`config.mk`:
```
export PLATFORM = asap7
export DESIGN_NAME = spiker_frame_streamer_flat
export DESIGN_NICKNAME = d
export VERILOG_FILES = /design/src/rtl/spiker_frame_streamer_if.sv /design/src/rtl/spiker_frame_streamer.sv /design/src/flat_wrapper.sv
export SDC_FILE = /design/constraint.sdc
export NUM_CORES = 2
export LEC_CHECK = 0
export BUFFER_PORTS_ARGS = -buffer_cell BUFx2_ASAP7_75t_R
export CAP_MARGIN = 0
export CORE_AREA = 1 1 39.2 39.4
export CORNER = BC
export CTS_CLUSTER_DIAMETER = 15
export DETAILED_ROUTE_END_ITERATION = 6
export DIE_AREA = 0 0 40.2 40.4
export PLACE_DENSITY = 0.78
export SYNTH_ARGS = -nofsm -noshare
export SYNTH_HDL_FRONTEND = slang
export SYNTH_SLANG_ARGS = --single-unit
```
`constraint.sdc`:
```
# times in ps, capacitances in fF
create_clock -name clk_i -period 2460 [get_ports clk_i]
set_clock_uncertainty 10 [all_clocks]
set_input_delay 492 -clock clk_i [delete_from_list [all_inputs] [get_ports clk_i]]
set_output_delay 492 -clock clk_i [all_outputs]
set_load 5 [all_outputs]
```
`src/rtl/spiker_frame_streamer_if.sv`:
```
// rtl/spiker_frame_streamer_if.sv - beat stream carrying one frame word with its index and last flag
interface spiker_frame_streamer_if #(
    parameter int WIDTH = 32,
    parameter int IDX_W = 5
);
    logic [WIDTH-1:0] data;
    logic [IDX_W-1:0] idx;
    logic             valid;
    logic             last;
    logic             ready;

    modport master (output data, output idx, output valid, output last, input ready);
    modport slave  (input data, input idx, input valid, input last, output ready);
endinterface

```
`src/rtl/spiker_frame_streamer.sv`:
```
// rtl/spiker_frame_streamer.sv - snapshots a spike frame and streams it out dense or sparse
module spiker_frame_streamer #(
    parameter int WIDTH    = 32,
    parameter int N_SPIKES = 784,
    parameter int N_REG    = 25
) (
    input  logic                     clk_i,
    input  logic                     rst_i,
    input  logic [N_REG*WIDTH-1:0]   regs_i,
    input  logic                     sample_i,
    input  logic                     sparse_i,
    spiker_frame_streamer_if.master  strm,
    output logic                     busy_o,
    output logic                     done_o,
    output logic                     overrun_o
);

    localparam int N_BEATS = (N_SPIKES + WIDTH - 1) / WIDTH;
    localparam int IDX_W   = (N_BEATS > 1) ? $clog2(N_BEATS) : 1;

    if (N_REG < N_BEATS) begin : g_check_nreg
        $fatal(1, "N_REG must cover every beat of the frame");
    end

    typedef enum logic [1:0] {S_IDLE, S_STREAM, S_DONE} state_t;

    state_t             state_q;
    logic [WIDTH-1:0]   shadow_q [N_BEATS];
    logic [N_BEATS-1:0] nz_mask_q;
    logic               sparse_q;
    logic [WIDTH-1:0]   data_q;
    logic [IDX_W-1:0]   ptr_q;
    logic               valid_q;
    logic               last_q;
    logic               busy_q;
    logic               done_q;
    logic               overrun_q;

    logic [N_BEATS*WIDTH-1:0] cap_flat;
    logic [WIDTH-1:0]         cap_word [N_BEATS];
    logic [N_BEATS-1:0]       nz_cap;
    logic [IDX_W:0]           f_cap, f_cap2, f_nxt, f_nxt2;
    logic [IDX_W-1:0]         cap_first, nxt_ptr;
    logic                     cap_last, nxt_last;

    // Lowest set mask bit at or above start; MSB of the result flags a hit.
    function automatic logic [IDX_W:0] find_from(input logic [N_BEATS-1:0] mask, input int start);
        logic [IDX_W:0] r;
        r = '0;
        for (int i = N_BEATS - 1; i >= 0; i--) begin
            if (mask[i] && i >= start) r = {1'b1, IDX_W'(i)};
        end
        return r;
    endfunction

    always_comb begin
        cap_flat = '0;
        for (int i = 0; i < N_BEATS * WIDTH; i++) begin
            cap_flat[i] = (i < N_SPIKES) ? regs_i[i] : 1'b0;
        end
        nz_cap = '0;
        for (int i = 0; i < N_BEATS; i++) begin
            cap_word[i] = cap_flat[i*WIDTH +: WIDTH];
            nz_cap[i]   = |cap_flat[i*WIDTH +: WIDTH];
        end

        f_cap     = find_from(nz_cap, 0);
        cap_first = sparse_i ? f_cap[IDX_W-1:0] : '0;
        f_cap2    = find_from(nz_cap, int'(cap_first) + 1);
        cap_last  = sparse_i ? !f_cap2[IDX_W] : (N_BEATS == 1);

        f_nxt     = find_from(nz_mask_q, int'(ptr_q) + 1);
        nxt_ptr   = sparse_q ? f_nxt[IDX_W-1:0] : ptr_q + 1'b1;
        f_nxt2    = find_from(nz_mask_q, int'(nxt_ptr) + 1);
        nxt_last  = sparse_q ? !f_nxt2[IDX_W] : (nxt_ptr == IDX_W'(N_BEATS - 1));
    end

    always_ff @(posedge clk_i or posedge rst_i) begin
        if (rst_i) begin
            state_q   <= S_IDLE;
            for (int i = 0; i < N_BEATS; i++) shadow_q[i] <= '0;
            nz_mask_q <= '0;
            sparse_q  <= 1'b0;
            data_q    <= '0;
            ptr_q     <= '0;
            valid_q   <= 1'b0;
            last_q    <= 1'b0;
            busy_q    <= 1'b0;
            done_q    <= 1'b0;
            overrun_q <= 1'b0;
        end else begin
            overrun_q <= sample_i && busy_q;
            case (state_q)
                S_IDLE: begin
                    if (sample_i) begin
                        for (int i = 0; i < N_BEATS; i++) shadow_q[i] <= cap_word[i];
                        nz_mask_q <= nz_cap;
                        sparse_q  <= sparse_i;
                        busy_q    <= 1'b1;
                        if (!sparse_i || (nz_cap != '0)) begin
                            state_q <= S_STREAM;
                            valid_q <= 1'b1;
                            ptr_q   <= cap_first;
                            data_q  <= cap_word[cap_first];
                            last_q  <= cap_last;
                        end else begin
                            state_q <= S_DONE;
                        end
                    end
                end
                S_STREAM: begin
                    if (valid_q && strm.ready) begin
                        if (last_q) begin
                            state_q <= S_DONE;
                            valid_q <= 1'b0;
                            last_q  <= 1'b0;
                            ptr_q   <= '0;
                            data_q  <= '0;
                            done_q  <= 1'b1;
                        end else begin
                            ptr_q  <= nxt_ptr;
                            data_q <= shadow_q[nxt_ptr];
                            last_q <= nxt_last;
                        end
                    end
                end
                S_DONE: begin
                    // An empty sparse frame arrives here with done_q low and spends one extra cycle.
                    if (done_q) begin
                        state_q <= S_IDLE;
                        done_q  <= 1'b0;
                        busy_q  <= 1'b0;
                    end else begin
                        done_q <= 1'b1;
                    end
                end
                default: state_q <= S_IDLE;
            endcase
        end
    end

    assign strm.data  = data_q;
    assign strm.idx   = ptr_q;
    assign strm.valid = valid_q;
    assign strm.last  = last_q;
    assign busy_o     = busy_q;
    assign done_o     = done_q;
    assign overrun_o  = overrun_q;

endmodule

```
`src/flat_wrapper.sv`:
```
// flat-port wrapper written by rule: the top's interface ports become plain ports
module spiker_frame_streamer_flat 
#(
    parameter int WIDTH    = 32,
    parameter int N_SPIKES = 784,
    parameter int N_REG    = 25
)
  (clk_i, rst_i, regs_i, sample_i, sparse_i, busy_o, done_o, overrun_o, strm_data, strm_idx, strm_valid, strm_last, strm_ready);
  spiker_frame_streamer_if #(.WIDTH(WIDTH), .IDX_W(5)) strm_i ();
  input  logic clk_i;
  input  logic rst_i;
  input  logic [N_REG*WIDTH-1:0] regs_i;
  input  logic sample_i;
  input  logic sparse_i;
  output logic busy_o;
  output logic done_o;
  output logic overrun_o;
  output wire logic [$bits(strm_i.data)-1:0] strm_data;
  output wire logic [$bits(strm_i.idx)-1:0] strm_idx;
  output wire logic [$bits(strm_i.valid)-1:0] strm_valid;
  output wire logic [$bits(strm_i.last)-1:0] strm_last;
  input wire logic [$bits(strm_i.ready)-1:0] strm_ready;
  assign strm_data = strm_i.data;
  assign strm_idx = strm_i.idx;
  assign strm_valid = strm_i.valid;
  assign strm_last = strm_i.last;
  assign strm_i.ready = strm_ready;
  spiker_frame_streamer #(.WIDTH(WIDTH), .N_SPIKES(N_SPIKES), .N_REG(N_REG)) u_core (.clk_i(clk_i), .rst_i(rst_i), .regs_i(regs_i), .sample_i(sample_i), .sparse_i(sparse_i), .strm(strm_i), .busy_o(busy_o), .done_o(done_o), .overrun_o(overrun_o));
endmodule
```
==> flow_summary_export.csv <==
group,metric,value,unit
critical_path,rr_startpoint,"u_core.strm.idx[4]",
clocking,postCtsResizedCells,0,
routing,postRouteAntennaNets,0,
outcome,status,"complete, but fails checks",
critical_path,reg2reg_slack,1708,ps
placed_design,place_ws,1366,ps
clocking,h-tree-depth,2,
placed_design,routabilityCongestion,0.682,
final_layout,layout.nets,7771,
final_layout,multi_input_area,432,um^2
clocking,cts-root-buf,"BUFx8",
clocking,postCtsSetupBuffers,0,
global_routing,grt_pass1_vias,60200,
final_layout,synthToLayoutAreaGrowth,12.5,%
placed_design,port_buffers,830,
die,core_area,0.00145,mm^2
logic_synthesis,synth-main-ff-cell,"DFFASRHQNx1",
final_layout,num-fill-cells,7796,
timing,fmax,935,MHz
routing,m3RoutedLength,14200,um
pwr,p_leak,0.473,uW
critical_path,critPathMaxFanout,82,
routing,viasPerCell,9.86,
outcome,violations,"slew limit",
final_layout,utilization,0.616,
routing,wl_m4,7350,um
routing,first_pass_iters,5,
die,fp.dieW,40.2,um
die,io_pins,847,
logic_synthesis,yosys_warnings,1,
timing,setup_viol,0,
timing,hold_viol_final,0,
routing,route.layer.m2.wl,7970,um
global_routing,grt_max_degree,128,
routing,drcViolationCount,0,
routing,drt-initial-drc-count,2710,
timing,period_share,0.435,
timing,slew_viol_final,156,
critical_path,critPathRequiredTime,2525,ps
pwr,ir_drop,3.19,mV
critical_path,start_kind,"input port",
clocking,cts_tree,"done",
pwr,p_per_area,4410,mW/mm^2
hold_path,whs_endpoint,"u_core.strm.data[19]",
die,rows,141,
logic_synthesis,synth_async_sr_flop_share,1.00,
final_layout,regArea,323,um^2
timing,slew_headroom,-0.124,
logic_synthesis,syn_area,795,um^2
die,die_area,0.00162,mm^2
logic_synthesis,ys_seq_elements,853,
final_layout,drive_above_1_share,0.379,
clocking,cts.path.max_buffers,3,
placed_design,place_area,874,um^2
global_routing,track_usage,0.230,
logic_synthesis,synth.distinct_cells,49,
routing,vias,72500,
logic_synthesis,syn_avg_cell_area,0.141,um^2
global_routing,grt_overflow,0,
timing,fin_ws,1391,ps
pwr,report.power.total,3940,uW
placed_design,hpwl,23400,um
logic_synthesis,synthCells,5658,
die,die_y,40.4,um
critical_path,reg2reg_depth,16,
critical_path,arrival,1134,ps
critical_path,endpoint_kind,"flop",
timing,fin_crit,1069,ps
clocking,cts_inserted_buffers,46,
timing,rsz0062_at_grt,"no",
flow_run,cap_violations,0,
hold_path,holdPathStages,1,
final_layout,fin_area,895,um^2
routing,wl,32500,um
critical_path,reg2reg_to,"u_core.strm.data[12]",
timing,tns,0,ps
clocking,clkTransAtPathRegs,16,ps
hold_path,hp-class,"reg -> reg",
die,start_util,0.548,
logic_synthesis,seq_area_frac_synth,0.407,
hold_path,hold_start,"u_core.strm.data[19]",
timing,max_slew.worst_pin.slew,360,ps
clocking,clk_latency,87,ps
global_routing,grt_pass1_wl,43300,um
critical_path,setup.worst_path.class,"in -> reg",
routing,drt-wirelength-per-cell,4.43,um
clocking,hold_buffers,0,
final_layout,diodes,0,
clocking,clock-sinks,853,
-- sequential cells by signal (all words and copies together), names as in the netlist, 2 cells and up --
signal,cells
u_core.shadow_q,784
u_core.strm.data,32
u_core.nz_mask_q,24
u_core.strm.idx,5
u_core.state_q,2
-- power breakdown --
group | total (uW) | leakage, uW | internal [uW] | switching (uW)
Combinational | 2430 | 0.349 | 1200 | 1240
Clock | 407 | 0.0186 | 208 | 199
Sequential | 1100 | 0.105 | 911 | 192
-- critical path, stage by stage --
cell and delay, ps:
BUFx2 14, OR4x1 26, OR5x1 46, OR4x2 49
NOR2x1 18, AOI22x1 51, OA211x2 81, BUFx6f 39
OA211x2 63, OR5x1 38, OA211x2 34, OR3x1 21
AO221x1 25, AO221x1 22
-- area by class of cell --
type,instances,share of cell area
sequential,853,0.361
clock buffer,71,0.0202
multi-input combinational,4230,0.482
inverter,83,0.00411
timing repair buffer,899,0.0769
tie,853,0.0417
tap,353,0.0115
clock inverter,13,0.00181
-- stage by stage --
stage               hold slack [ps]  cells
floorplan                      27.2   6510
global placement               28.4   7267
detailed placement             28.7   7268
CTS                            28.9   7352
global route                   30.3   7355
finish                         29.0   7355
-- synthesized netlist by cell type, types with 62 or more instances --
| master | number | area, um^2 |
|---|---|---|
| OA21x2 | 943 | 96.2 |
| DFFASRHQNx1 | 853 | 323 |
| NAND2x1 | 839 | 73.4 |
| AO21x1 | 469 | 41.0 |
| BUFx2 | 439 | 32.0 |
| AND3x1 | 348 | 30.4 |
| AND2x2 | 243 | 21.3 |
| OR3x1 | 185 | 16.2 |
| OR4x1 | 184 | 18.8 |
| OA211x2 | 120 | 14.0 |
| AO221x1 | 102 | 14.9 |
| OA222x2 | 101 | 17.7 |
| OR2x2 | 93 | 8.14 |
| OA22x2 | 91 | 13.3 |
| INVx1 | 82 | 3.59 |
| NOR2x1 | 78 | 6.82 |
| AND4x1 | 67 | 6.84 |
| AO32x1 | 63 | 7.35 |
| OR5x1 | 62 | 7.23 |
-- cells by family after synthesis --
| kind of cell | count (synthesis) | synth area share |
|---|---|---|
| AND/OR/NAND/NOR | 2136 | 0.244 |
| AO/OA/AOI/OAI | 2091 | 0.297 |
| flip-flops | 853 | 0.407 |
| buffers and inverters | 574 | 0.0511 |
| XOR/XNOR | 2 | 0.000403 |
| adder cells (fa/ha/maj) | 1 | 0.000165 |
| other | 1 | 0.0000550 |
-- layout by cell type (no fill, tap or decap), drive strengths merged, types with 2 or more instances in the layout --
cell type / instances
BUF: 970
AOI211: 26
NOR2: 80
DFFASRHQN: 853
OR2: 93
AND3: 348
OA222: 101
AND4: 67
NOR3: 9
TIEHI: 853
OR3: 185
OA31: 9
NAND2: 841
AO31: 8
OA21: 943
AO221: 102
AND2: 246
INV: 94
AOI22: 16
NAND3: 8
OAI22: 27
AO32: 63
OA211: 120
OA33: 3
OA22: 91
AOI21: 25
AND5: 6
OR5: 62
AO21: 472
CKINVDC: 2
AO211: 18
OR4: 191
AOI221: 6
OAI21: 31
AO222: 17
AO22: 12
-- how the worst max path moves through the flow --
stage,from,endpoint,slack [ps],depth (start not counted)
final,regs_i[76],u_core.strm.data[29],1391,14
after global routing,regs_i[69],u_core.strm.data[29],1410,14
after CTS,regs_i[76],u_core.strm.data[21],1450,13
after detailed placement,regs_i[76],u_core.strm.data[21],1366,13
after global placement,regs_i[77],u_core.strm.data[21],1375,13
after floorplan,rst_i,u_core.busy_o,308,1
-- metal layers --
layer	track usage	share of wire
M7	0.00250	0.0015
M6	0.000339	0.0023
M5	0.116	0.088
M4	0.140	0.23
M3	0.428	0.44
M2	0.461	0.24
Note: power is estimated with default switching activity, not from simulation.
